--- src/rtl/poly1305_pkg.sv ---
// Shared types and sizes for the Poly1305 block packer.
// Imported by the packer top and its byte lane buffer.
package poly1305_pkg;

    localparam int BLOCK_BYTES = 16;
    localparam int BLOCK_BITS  = 128;
    localparam int COUNT_W     = 5;

    typedef enum logic [1:0] {
        FILL,
        ISSUE,
        WAIT
    } state_t;

endpackage

--- src/rtl/poly1305_byte_lane_buffer.sv ---
// 16x8 byte lane register with indexed write and clear-all.
// Lane k is presented at bits [8k+7:8k] of the output vector.
module poly1305_byte_lane_buffer
    import poly1305_pkg::*;
(
    input  logic                  clock,
    input  logic                  i_clear_all,
    input  logic                  i_wr_en,
    input  logic [3:0]            i_wr_idx,
    input  logic [7:0]            i_wr_data,
    output logic [BLOCK_BITS-1:0] o_vec
);

    logic [7:0] r_lane [BLOCK_BYTES];

    always_ff @(posedge clock) begin
        if (i_clear_all) begin
            for (int k = 0; k < BLOCK_BYTES; k++) begin
                r_lane[k] <= 8'h00;
            end
        end else if (i_wr_en) begin
            r_lane[i_wr_idx] <= i_wr_data;
        end
    end

    always_comb begin
        o_vec = '0;
        for (int k = 0; k < BLOCK_BYTES; k++) begin
            o_vec[8*k +: 8] = r_lane[k];
        end
    end

endmodule

--- src/rtl/poly1305_block_packer.sv ---
// Packs a byte stream little-endian into 16-byte blocks for the
// Poly1305 serial encoder, pacing starts by the encoder round time.
module poly1305_block_packer
    import poly1305_pkg::*;
#(
    parameter int ROUND_CYCLES = 5
) (
    input  logic                  clock,
    input  logic                  clear,
    input  logic                  in_valid,
    input  logic [7:0]            in_data,
    input  logic                  in_last,
    output logic                  in_ready,
    output logic [BLOCK_BITS-1:0] round_input,
    output logic [3:0]            number_of_input_bytes_minus_one,
    output logic                  start,
    output logic                  message_done
);

    state_t               r_state;
    logic [COUNT_W-1:0]   r_count;
    logic                 r_last;
    logic [7:0]           r_wait;
    logic [BLOCK_BITS-1:0] r_round_input;
    logic [3:0]           r_nbm1;
    logic                 r_start;
    logic                 r_done;

    logic                  w_accept;
    logic                  w_final;
    logic                  w_wait_done;
    logic                  w_buf_clear;
    logic [BLOCK_BITS-1:0] w_buf;
    logic [BLOCK_BITS-1:0] w_merged;

    assign in_ready    = (r_state == FILL) && !clear;
    assign w_accept    = in_valid && in_ready;
    assign w_final     = w_accept &&
                         ((r_count == COUNT_W'(15)) || in_last);
    assign w_wait_done = (r_state == WAIT) && (r_wait == 8'd1);
    assign w_buf_clear = clear || w_wait_done;

    // The arriving byte lands in a lane that is still zero, so OR merges
    // it into the snapshot taken on the same edge it is written.
    assign w_merged = w_buf |
                      (BLOCK_BITS'(in_data) << {r_count[3:0], 3'b000});

    poly1305_byte_lane_buffer u_buf (
        .clock       (clock),
        .i_clear_all (w_buf_clear),
        .i_wr_en     (w_accept),
        .i_wr_idx    (r_count[3:0]),
        .i_wr_data   (in_data),
        .o_vec       (w_buf)
    );

    always_ff @(posedge clock) begin
        if (clear) begin
            r_state       <= FILL;
            r_count       <= '0;
            r_last        <= 1'b0;
            r_wait        <= 8'd0;
            r_round_input <= '0;
            r_nbm1        <= 4'd0;
            r_start       <= 1'b0;
            r_done        <= 1'b0;
        end else begin
            r_start <= 1'b0;
            r_done  <= 1'b0;
            unique case (r_state)
                FILL: begin
                    if (w_accept) begin
                        r_count <= r_count + COUNT_W'(1);
                        r_last  <= in_last;
                        if (w_final) begin
                            r_state       <= ISSUE;
                            r_start       <= 1'b1;
                            r_round_input <= w_merged;
                            r_nbm1        <= r_count[3:0];
                        end
                    end
                end
                ISSUE: begin
                    r_wait  <= 8'(ROUND_CYCLES);
                    r_state <= WAIT;
                end
                WAIT: begin
                    if (r_wait == 8'd1) begin
                        r_state <= FILL;
                        r_count <= '0;
                        r_done  <= r_last;
                        r_last  <= 1'b0;
                    end else begin
                        r_wait <= r_wait - 8'd1;
                    end
                end
                default: r_state <= FILL;
            endcase
        end
    end

    assign round_input                     = r_round_input;
    assign number_of_input_bytes_minus_one = r_nbm1;
    assign start                           = r_start;
    assign message_done                    = r_done;

endmodule

--- config.mk ---
export PLATFORM = asap7
export DESIGN_NAME = poly1305_block_packer
export DESIGN_NICKNAME = d
export VERILOG_FILES = /design/src/rtl/poly1305_pkg.sv /design/src/rtl/poly1305_byte_lane_buffer.sv /design/src/rtl/poly1305_block_packer.sv
export SDC_FILE = /design/constraint.sdc
export NUM_CORES = 1
export LEC_CHECK = 0
export ABC_AREA = 0
export BUFFER_PORTS_ARGS = -buffer_cell BUFx2_ASAP7_75t_R
export CORE_ASPECT_RATIO = 0.8
export CORE_UTILIZATION = 35
export CORNER = TC
export DETAILED_ROUTE_END_ITERATION = 8
export HOLD_SLACK_MARGIN = 3.0
export SYNTH_ARGS = -nofsm -noshare
export SYNTH_HDL_FRONTEND = slang
export SYNTH_SLANG_ARGS = --single-unit
--- constraint.sdc ---
# times in ps, capacitances in fF
create_clock -name clock -period 380 [get_ports clock]
set_input_delay 19 -clock clock [delete_from_list [all_inputs] [get_ports clock]]
set_output_delay 19 -clock clock [all_outputs]
set_load 1 [all_outputs]
; ---- Yosys cells after proc, flatten, opt, wreduce, memory -nomap -nowiden
; Memory sizes are Yosys's and may differ from the RTL's.
; Cells that the tools add are included.
[totals]
register_bits = 150
mem_bits_rw = 128
inputBits = 12
word_cells = 63
mem_count = 1
[memory_table]
columns = name, depth, width, read_ports, rd_clocked_by_memory_dff, write_ports, line_no
row1 = u_buf.r_lane, 16, 8, 16, 0, 16, poly1305_byte_lane_buffer.sv:14  ; logic [7:0] r_lane [BLOCK_BYTES];
[classes]
addsub = 2
eq_ne = 8
shift = 1
muxes = 21
bitwise = 5
n_reduce_logical = 17
[op_table]
columns = cell, n
row1 = $or 128x128->128, 1
row2 = $shl 8x7->128, 1
row3 = $mux 8, 2
row4 = $pmux 8 s2, 1
row5 = $mux 5, 2
row6 = $pmux 5 s2, 1
row7 = $mux 1, 9
row8 = $reduce_and 3->1, 3
row9 = $eq 8x1->1 const B, 1
row10 = $reduce_or 8->1, 1
row11 = $sub 8x1->8 const B, 1
row12 = $mux 2, 3
row13 = $ne 2x2->1 const B, 3
row14 = $pmux 2 s3, 1
row15 = $reduce_or 3->1, 2
row16 = $add 5x1->5 const B, 1
row17 = $eq 5x4->1 const B, 1
row18 = $logic_and 1x1->1, 4
row19 = $mux 4, 1
row20 = $not 1->1, 4
row21 = $reduce_bool 2->1, 2
row22 = $eq 2x1->1 const B, 1
row23 = $eq 2x2->1 const B, 1
row24 = $logic_not 2->1, 1
row25 = other kinds (5), 6

; ---- Depth between registers and ports, before layout
; Gate-level depths: netlist of run 1.
[logic_depth]
depth_word = 8
ltp_mapped = 7
ltp_nobuf = 4

; ---- By module
; From an unflattened synthesis of run 1, not the netlist that was laid out.
[hier_totals]
cells_unflattened = 1430
area_unflattened_um2 = 193.856
[by_module_without_submodules]
columns = mod, n_inst, cells_per_inst, area_each_um2
row1 = poly1305_block_packer, 1, 802, 112.528
row2 = poly1305_byte_lane_buffer, 1, 628, 81.327

; ---- Least setup slack after synthesis of run 1
; No wires, ideal clock.
[synth_timing]
path_type = register -> register
start = reg r_count[0]
end = mem u_buf.r_lane[10][0]
arrival_time_ps = 259.7
t_required_ps = 359.7
path_slack_ps = 100.0
path_stages_with_launch = 7
path_buffers = 2
synth_period_minus_slack_ps = 280.0
cell_sequence = DFFHQNx1 BUFx2 INVx1 OR4x1 BUFx2 NOR2x1 AO22x1
[synth_rtl]
columns = item, line_no
row1 = "start, declared", poly1305_block_packer.sv:21  ; logic [COUNT_W-1:0] r_count;
row2 = "start signal, assigned", poly1305_block_packer.sv:73  ; r_count <= r_count + COUNT_W'(1);
row3 = "end, declared", poly1305_byte_lane_buffer.sv:14

==> impl_metrics.toml, run 1 <==
[run_status]
status = "complete, no violations"

[final_layout]
diodes = 0
syn2layout_area_growth_pct = 8.73
final_nets = 1376
drive_gt1_share_pct = 33.6

[routing]
top_layer_used = "M5"
routed_wl_mm = 4.46
dr.pass1.iters = 4
vias = 12700
drc = 0
first_iter_violations = 410
viasPerCell = 8.16
ant_nets = 0
wl_m4_um = 375
routedWlPerCell_um = 2.86
m3_length_mm = 2.05
wirelength_m2_mm = 1.93

[synth]
avgSynthCellArea_um2 = 0.142
synth_cell_types = 28
netlist.area_leader.share_pct = 43.9
synth_top_cells_by_area = "DFFHQNx1 44%, AOI221x1 13%, AO22x1 8.0%, OA211x2 8.0%, OA21x2 6.5%"
mappedNetlistArea_um2 = 185
synth_fp_nets = 1317
synth-seq-cells = 278
synthTopCellsByCount = "278 x DFFHQNx1, 267 x INVx1, 131 x BUFx2"
yosysSeqAreaShare_pct = 43.9
synthMostInstantiatedCell = "DFFHQNx1"
synthCells = 1305
synth-main-ff-cell = "DFFHQNx1"
ys.warnings.count = 1
synth_async_sr_flop_share_pct = 0
yosys.area.top_type = "DFFHQNx1"

[clock_network]
cts_resized = 0
tritoncts = "done"
htree_levels = 1
clock-sinks = 278
cts_made_buffers = 17
cts_buffer_depth = 3
clkLatencyLatePin_ps = 85
clkTransAtPathRegs_ps = 18
clock-root-buffer = "BUFx8"

[timing]
hold_violations = 0
tightest_slew_ps = 224
setup_violations = 0
setup-tns-final_ps = 0
rsz0062_at_grt = "false"
final.setup_skew_ps = 8.15
slew_viol_final = 0
min_period_over_period_pct = 91.7
max_freq_mhz = 2870
whs_ps = 11.1
period_needed_ps = 348
slew_headroom_pct = 30.0

[place]
dpl.hpwl_mm = 2.70
portBuffers = 146
gp_congestion = 0.550

[setup_path]
end_kind = "flip-flop"
cp_data_arrival_time_ps = 417
cp_max_fo = 83
crit_path_start = "r_state[0]"
cp-start-kind = "flip-flop"
critical-path-top-delay-family = "simple AND/OR/NAND/NOR gates"
crit_slowest_cell = "DFFHQNx1"
worstSetupPathType = "flip-flop to flip-flop"
r2r-end = "u_buf.r_lane[12][1]"
cpPeakStageDelay_ps = 88
worstPathBufferInverterCount = 1
required_ps = 448
rrSetupSlack_ps = 32
r2r_cells = 5
crit_chain = "NAND2x1 -> OR3x1 -> BUFx10 -> NOR2x1 -> AO22x1"
r2r_start = "r_state[0]"

[power]
p_int_w = 0.00135
clkPwrFrac_pct = 37.0
power.density_nw_per_um2 = 8990
sw_frac_of_total_pct = 25.1
pwr-share-comb_pct = 11.4
p_leak_nw = 171
switchingPower_w = 0.000453
p_seq_share_pct = 51.6
ir_drop_v = 0.00538

[floorplan]
die_h_um = 22.6
die_x_um = 27.7
ios = 147
core_area_um2 = 519
dieArea_um2 = 624
rows = 75
start_util_pct = 35.6

[global_route]
first_global_vias = 11300
grt-ovfl-total = 0
grt_pass1_wl_mm = 6.59
grt_use_total_pct = 8.26
grt_max_degree = 129

[worst_hold_path]
hold_depth = 3
hp-start = "in_data[6]"
min_to = "u_buf.r_lane[15][6]"
hold_path_class = "input port to flip-flop"

[flow_run]
cap_violations = 0
worst max-delay path by stage:
stage / to / slack [ps] / cells past startpoint
5_1_grt: u_buf.r_lane[12][6] / 29 / 5
6_report: u_buf.r_lane[12][1] / 32 / 5
4_1_cts: u_buf.r_lane[14][2] / 63 / 4
3_5_place_dp: u_buf.r_lane[14][2] / 61 / 4
2_1_floorplan: u_buf.r_lane[10][0] / 100 / 6
3_3_place_gp: u_buf.r_lane[1][3] / 67 / 5
tightest hold or removal path, delay by kind of cell:
kind	cells	cell delay, ps
buffers and inverters	2	55
AOI/OAI and AO/OA	1	34
through the flow:
| step | std cells | worst slack, ps | utilization (%) | instance area [µm²] | total power [W] |
|---|---|---|---|---|---|
| after CTS | 1561 | 62.6 | 38.7 | 201 | 0.00182 |
| final | 1561 | 31.6 | 38.7 | 201 | 0.00181 |
| after floorplan | 1305 | 100 | - | 185 | 0.00112 |
| after detailed placement | 1519 | 61.3 | 37.2 | 193 | 0.00117 |
| after global placement | 1519 | 67.3 | 37.2 | 193 | 0.00117 |
| after global routing | 1561 | 28.6 | 38.7 | 201 | 0.00185 |
cell type report:
type,instances,area [µm²]
Clock inverter,1,0.102
Multi-Input combinational cell,621,81.8
Inverter,268,11.7
Fill cell,2484,318
Sequential cell,278,81.1
Clock buffer,27,6.63
Timing Repair Buffer,178,14.1
Tap cell,188,5.48
cells by family (layout without fill, tap and decap cells):
kind of cell,Yosys count,in the layout,synth area share (%)
buf+inv,406,474,11.9
compound gates,527,527,39.3
flops,278,278,43.9
xor+xnor,2,2,0.174
simple gates,92,92,4.85
flip-flops by register name, summed over array words and instances (netlist names):
name	flops
u_buf.r_lane	128
r_last	1
r_count	5
round_input	128
r_state	2
number_of_input_bytes_minus_one	4
message_done	1
r_wait	8
start	1
routing by layer:
layer,vias to the layer above,track usage (%)
M7,-,0
M6,0,0
M5,0,1.22
M4,118,2.12
M3,659,15.6
M2,7193,21.4
M1,4762,-
power groups by stage:
stage                     registers, W  logic (W)  clock network (W)
after CTS                     0.000934   0.000208           0.000674
after floorplan               0.000956   0.000162                  0
after global routing          0.000932   0.000217           0.000700
final                         0.000933   0.000206           0.000668
after global placement        0.000962   0.000204                  0
after detailed placement      0.000962   0.000204                  0
cells in the final DEF, fill, tap and decap left out, types with 15 or more instances in the layout:
cell      instances
OA211x2         126
AO32x1           17
NOR2x1           28
INVx1           267
AO22x1          113
AOI221x1        121
BUFx2           160
OA21x2          118
NAND2x1          15
DFFHQNx1        278
what timing repair did:
item                                   CTS  global route
endpoints found under the hold margin  136             0
hold buffers                            14             0
setup buffers                            0             0
No activity file was read; power rests on OpenSTA's default activity.
==> run 2, diff against run 1 <==
--- a/config.mk
+++ b/config.mk
@@ -5,13 +5,17 @@
 export SDC_FILE = /design/constraint.sdc
 export NUM_CORES = 1
 export LEC_CHECK = 0
-export ABC_AREA = 0
+export ABC_AREA = 1
 export BUFFER_PORTS_ARGS = -buffer_cell BUFx2_ASAP7_75t_R
+export CELL_PAD_IN_SITES_DETAIL_PLACEMENT = 1
+export CELL_PAD_IN_SITES_GLOBAL_PLACEMENT = 2
 export CORE_ASPECT_RATIO = 0.8
 export CORE_UTILIZATION = 35
 export CORNER = TC
 export DETAILED_ROUTE_END_ITERATION = 8
 export HOLD_SLACK_MARGIN = 3.0
+export MAX_ROUTING_LAYER = M5
+export PLACE_DENSITY_LB_ADDON = 0.1
 export SYNTH_ARGS = -nofsm -noshare
 export SYNTH_HDL_FRONTEND = slang
 export SYNTH_SLANG_ARGS = --single-unit
==> run 2 against run 1 <==
- synthesized cell count up 19%
- non-clock buffer count up 17
- critical path depth up 2
- largest cell class unchanged
- flip-flop and latch count stayed put
- count of clock-buffer cells in the layout down 3
- combinational power grew 34%
- maximum frequency shrank 0.86%
- worst setup slack lost 3.0 ps
- register-to-register slack worse by 3 ps
- clock power is 3% lower
- largest power group unchanged
- critical endpoint is now u_buf.r_lane[9][2]
- wire length is 4.1% lower
==> impl_metrics.toml, run 2 <==
[run_status]
status = "complete, no violations"

[timing]
period_needed_ps = 351
tightest_slew_ps = 143
slew_viol_final = 0
setup-tns-final_ps = 0
max_freq_mhz = 2850
setup_violations = 0
min_period_over_period_pct = 92.5
slew_headroom_pct = 55.4
hold_violations = 0
final.setup_skew_ps = 8.54
rsz0062_at_grt = "false"

[place]
portBuffers = 146
dpl.hpwl_mm = 3.01
place_inst = 1850
gp_congestion = 0.580

[clock_network]
clock-sinks = 278
clkLatencyLatePin_ps = 89
clock-root-buffer = "BUFx8"
post_cts.repair.setup_buffers = 0
clkTransAtPathRegs_ps = 16
cts_buffer_depth = 3
cts_made_buffers = 18
htree_levels = 1
tritoncts = "done"

[power]
clkPwrFrac_pct = 34.9
p_seq_share_pct = 50.2
power.density_nw_per_um2 = 8510
sw_frac_of_total_pct = 26.6
p_int_w = 0.00136
pwr-share-comb_pct = 14.9
p_leak_nw = 209
switchingPower_w = 0.000494
ir_drop_v = 0.00363

[synth]
synth_top_cells_by_area = "DFFHQNx1 41%, OAI21x1 17%, NAND2x1 7.1%, INVx1 6.2%, NOR2x1 4.8%"
yosysSeqAreaShare_pct = 40.6
netlist.area_leader.share_pct = 40.6
avgSynthCellArea_um2 = 0.128
synth_fp_nets = 1565
synthTopCellsByCount = "288 x OAI21x1, 283 x INVx1, 278 x DFFHQNx1"
ys.warnings.count = 1
yosys.area.top_type = "DFFHQNx1"
synthCells = 1553
synthMostInstantiatedCell = "OAI21x1"
synth_cell_types = 25
mappedNetlistArea_um2 = 200
synth-seq-cells = 278
synth-main-ff-cell = "DFFHQNx1"
synth_async_sr_flop_share_pct = 0

[final_layout]
final_nets = 1702
n_fill_cell = 3451
mostFrequentLayoutCell = "OAI21x1"
diodes = 0
final_cells = 1892
final_cell_mix = "288 x OAI21x1, 282 x INVx1, 278 x DFFHQNx1"
syn2layout_area_growth_pct = 9.26
drive_gt1_share_pct = 24.5

[setup_path]
cp-start-kind = "flip-flop"
crit_slowest_cell = "DFFHQNx1"
cpPeakStageDelay_ps = 80
crit_top_cell = "NAND2x1"
cp_max_fo = 9
end_kind = "flip-flop"
critical-path-top-delay-family = "simple AND/OR/NAND/NOR gates"
cp_data_arrival_time_ps = 427
worstSetupPathType = "flip-flop to flip-flop"
worstPathBufferInverterCount = 2
required_ps = 455
crit_chain = "INVx1 -> NAND2x1 -> NOR2x1 -> NAND2x1 -> INVx1 -> NAND2x1 -> OAI21x1"

[routing]
m3_length_mm = 1.89
viasPerCell = 6.49
vias = 12300
routedWlPerCell_um = 2.26
drc = 0
routed_wl_mm = 4.27
wl_m4_um = 181
first_iter_violations = 174
dr.pass1.iters = 2
wirelength_m2_mm = 2.09
ant_nets = 0

[floorplan]
dieArea_um2 = 670
start_util_pct = 35.6
die_x_um = 28.7
rows = 78
core_area_um2 = 561
ios = 147
die_h_um = 23.4

[global_route]
grt_use_total_pct = 10.0
first_global_vias = 12100
grt-ovfl-total = 0
grt_max_degree = 59
grt_pass1_wl_mm = 6.60

[flow_run]
cap_violations = 0

[worst_hold_path]
hold_path_class = "input port to flip-flop"
## run 2: cell types whose count changed after synthesis, sizes merged, moves of 60 or more
cell	previous run	this run
OA21	118	3
AND2	3	133
NOR2	28	162
AO21	5	107
AO22	113	0
OA211	126	0
BUF	138	78
NAND2	15	163
OAI21	1	288
AOI221	121	0
## run 2: area by class of cell
class / instances / area [µm²] / share of cell area [%]
multi-input cells: 913 / 96.9 / 44.5
flip-flops and latches: 278 / 81.1 / 37.2
repair buffers: 195 / 15.5 / 7.12
inverters: 284 / 12.5 / 5.72
clock buffers: 24 / 6.11 / 2.80
well taps: 196 / 5.72 / 2.62
clock inverters: 2 / 0.219 / 0.100
## run 2: repair_timing
item                      4_1_cts  5_1_grt
gates resized for setup         0        0
hold endpoints to repair       62        0
hold buffers                   16        0
## run 2: path summary, 6_finish.rpt
check | start | endpoint | slack [ps] | depth (start not counted)
hold / removal | in_data[2] | u_buf.r_lane[6][2] | 6 | 4
hold reg to reg | u_buf.r_lane[4][0] | u_buf.r_lane[4][0] | 51 | 1
setup reg to reg | r_count[0] | u_buf.r_lane[9][2] | 29 | 7
setup / recovery | r_count[0] | u_buf.r_lane[9][2] | 29 | 7
## run 2: per-stage QoR
stage	setup slack [ps]	hold WS (ps)	utilization (%)	area (µm²)	total power (W)
3_3_place_gp	39.7	51.5	37.6	211	0.00124
2_1_floorplan	78.0	28.5	-	200	0.00119
3_5_place_dp	35.3	52.1	37.6	211	0.00124
6_report	28.6	5.74	38.9	218	0.00186
5_1_grt	7.30	5.82	38.9	218	0.00191
4_1_cts	27.8	4.17	38.9	218	0.00188
## run 2: power groups by stage
stage | combinational, W | clock (W) | sequential [W]
2_1_floorplan | 0.000235 | 0 | 0.000956
4_1_cts | 0.000281 | 0.000663 | 0.000933
3_3_place_gp | 0.000275 | 0 | 0.000960
5_1_grt | 0.000292 | 0.000687 | 0.000932
3_5_place_dp | 0.000276 | 0 | 0.000960
6_report | 0.000276 | 0.000648 | 0.000931
## run 2: routing by layer
metal	track usage, %	part of all wire, %	up-vias
M3	14.6	44	322
M4	1.51	4.2	114
M1	-	-	5029
M5	1.25	2.6	0
M7	-	0	-
M2	20.3	49	6813
M6	-	0	0
## run 2: cells by family (layout without fill, tap and decap cells)
kind of cell	Yosys count	after routing	share of synthesized area, %
buffers and inverters	362	505	10.8
and+or+nand+nor	498	498	25.9
AOI/OAI and AO/OA	415	415	22.7
DFF	278	278	40.6
## run 2: worst min-delay path, stage by stage
cell	delay, ps
BUFx2	15
BUFx2	34
NAND2x1	25
OAI21x1	9
==> run 3, diff against run 2 <==
--- a/config.mk
+++ b/config.mk
@@ -6,16 +6,17 @@
 export NUM_CORES = 1
 export LEC_CHECK = 0
 export ABC_AREA = 1
-export BUFFER_PORTS_ARGS = -buffer_cell BUFx2_ASAP7_75t_R
 export CELL_PAD_IN_SITES_DETAIL_PLACEMENT = 1
 export CELL_PAD_IN_SITES_GLOBAL_PLACEMENT = 2
 export CORE_ASPECT_RATIO = 0.8
 export CORE_UTILIZATION = 35
 export CORNER = TC
 export DETAILED_ROUTE_END_ITERATION = 8
+export DONT_BUFFER_PORTS = 1
 export HOLD_SLACK_MARGIN = 3.0
 export MAX_ROUTING_LAYER = M5
 export PLACE_DENSITY_LB_ADDON = 0.1
+export RECOVER_POWER = 25
 export SYNTH_ARGS = -nofsm -noshare
 export SYNTH_HDL_FRONTEND = slang
 export SYNTH_SLANG_ARGS = --single-unit
==> run 3 against run 2 <==
- first-iteration DRC count increased by 7.5%
- global-route usage decreased by 0.14 points
- cell area decreased by 4.9%
- die area unchanged
- highest routed layer unchanged
- via count decreased by 4.8%
- wire length decreased by 1.1%
- cell count decreased by 7.7%
- worst hold slack improved by 4.1 ps
- maximum frequency decreased by 1.2%
- clock skew increased by 0.61 ps
- count of clock-buffer cells in the layout increased by 3
==> impl_metrics.toml, run 3 (same netlist as run 2, synthesis figures left out) <==
[run_status]
status = "complete, no violations"

[timing]
min_period_over_period_pct = 93.6
slew_headroom_pct = 38.6
setup_violations = 0
final.setup_skew_ps = 9.15
max_freq_mhz = 2810
hold_violations = 0
slew_viol_final = 0
rsz0062_at_grt = "false"
period_needed_ps = 356
tightest_slew_ps = 196
setup-tns-final_ps = 0

[routing]
routedWlPerCell_um = 2.42
drc = 0
routed_wl_mm = 4.23
dr.pass1.iters = 3
first_iter_violations = 187
viasPerCell = 6.69
ant_nets = 0
vias = 11700

[floorplan]
die_h_um = 23.4
dieArea_um2 = 670
die_x_um = 28.7
ios = 147
core_area_um2 = 561
start_util_pct = 35.6
rows = 78

[final_layout]
final_cell_mix = "288 x OAI21x1, 282 x INVx1, 278 x DFFHQNx1"
n_fill_cell = 3319
diodes = 0
drive_gt1_share_pct = 17.4
multiInputGateArea_um2 = 96.9
seq_area_um2 = 81.1
final_area_um2 = 207
final_nets = 1554
syn2layout_area_growth_pct = 3.94
mostFrequentLayoutCell = "OAI21x1"

[setup_path]
crit_chain = "NOR2x2 -> NAND2x2 -> OAI21x1 -> NAND2x2 -> BUFx24 -> AND2x4 -> NOR2x2"
required_ps = 451
worstSetupPathType = "flip-flop to flip-flop"
cpPeakStageDelay_ps = 78
r2r_cells = 7
crit_slowest_cell = "DFFHQNx1"
cp_data_arrival_time_ps = 426
end_kind = "flip-flop"
cp-start-kind = "flip-flop"
cp_max_fo = 82

[worst_hold_path]
hold_depth = 5
hold_path_class = "input port to flip-flop"

[global_route]
grt_pass1_wl_mm = 6.49
grt-ovfl-total = 0
grt_max_degree = 83
grt_use_total_pct = 9.90
first_global_vias = 11400

[clock_network]
cts_made_buffers = 18
tritoncts = "done"
clkLatencyLatePin_ps = 89
cts_buffer_depth = 3
clock-root-buffer = "BUFx8"
clock-sinks = 278
clkTransAtPathRegs_ps = 16
post_cts.repair.setup_buffers = 0
htree_levels = 1

[power]
power.density_nw_per_um2 = 8870
p_leak_nw = 194
ir_drop_v = 0.00468

[place]
gp_congestion = 0.580
portBuffers = 0
dpl.hpwl_mm = 2.80
placed_cell_area_um2 = 199

[flow_run]
cap_violations = 0
[run 3: cell count changes in the layout (fill, tap and decap cells not counted), sizes merged]
cell / delta
BUF: -145
INV: -1
[run 3: final cells by class]
class | instances | area share, %
multi-input combinational | 913 | 46.7
sequential | 278 | 39.1
inverter | 284 | 6.02
clock buffer | 27 | 3.09
tap | 196 | 2.76
timing repair buffer | 47 | 2.28
clock inverter | 1 | 0.0351
[run 3: what timing repair did]
item	4_1_cts	5_1_grt
setup endpoints to repair	0	0
hold buffers	21	0
hold endpoints to repair	275	0
gates resized for setup	0	0
[run 3: stage by stage]
step	worst slack [ps]	cells	utilization, %	power (W)	hold WS [ps]
after floorplan	78.0	1553	-	0.00119	28.5
after global placement	40.8	1697	35.6	0.00119	16.8
after detailed placement	44.0	1697	35.6	0.00119	17.4
after CTS	34.2	1746	37.0	0.00186	4.88
after global routing	15.2	1746	37.0	0.00190	7.42
final	24.3	1746	37.0	0.00184	9.86
[run 3: path summary, 6_finish.rpt]
check                     startpoint            endpoint  slack [ps]
setup / recovery          r_count[0]    round_input[107]          24
hold / removal                 clear     round_input[29]          10
setup reg to reg          r_count[0]    round_input[107]          24
hold reg to reg   u_buf.r_lane[7][7]  u_buf.r_lane[7][7]          51
[run 3: report_power, final]
group	internal [W]	total, W	switching (W)
registers	0.000912	0.000933	0.0000209
clock network	0.000347	0.000657	0.000310
logic	0.0000968	0.000251	0.000154
total	0.00136	0.00184	0.000484
[run 3: critical path, delay by kind of cell, from the launching register on]
kind                   cells  cell delay (ps)
AND/OR/NAND/NOR            5              129
flip-flops                 1               78
buffers and inverters      1               38
AO/OA/AOI/OAI              1               37
[run 3: metal layers]
metal	routed length [µm]	up-vias	global-route usage, %
M1	-	4735	-
M2	2060	6502	19.9
M3	1860	329	14.4
M4	187	119	1.58
M5	113	0	1.26
M6	0	0	-
M7	0	-	-
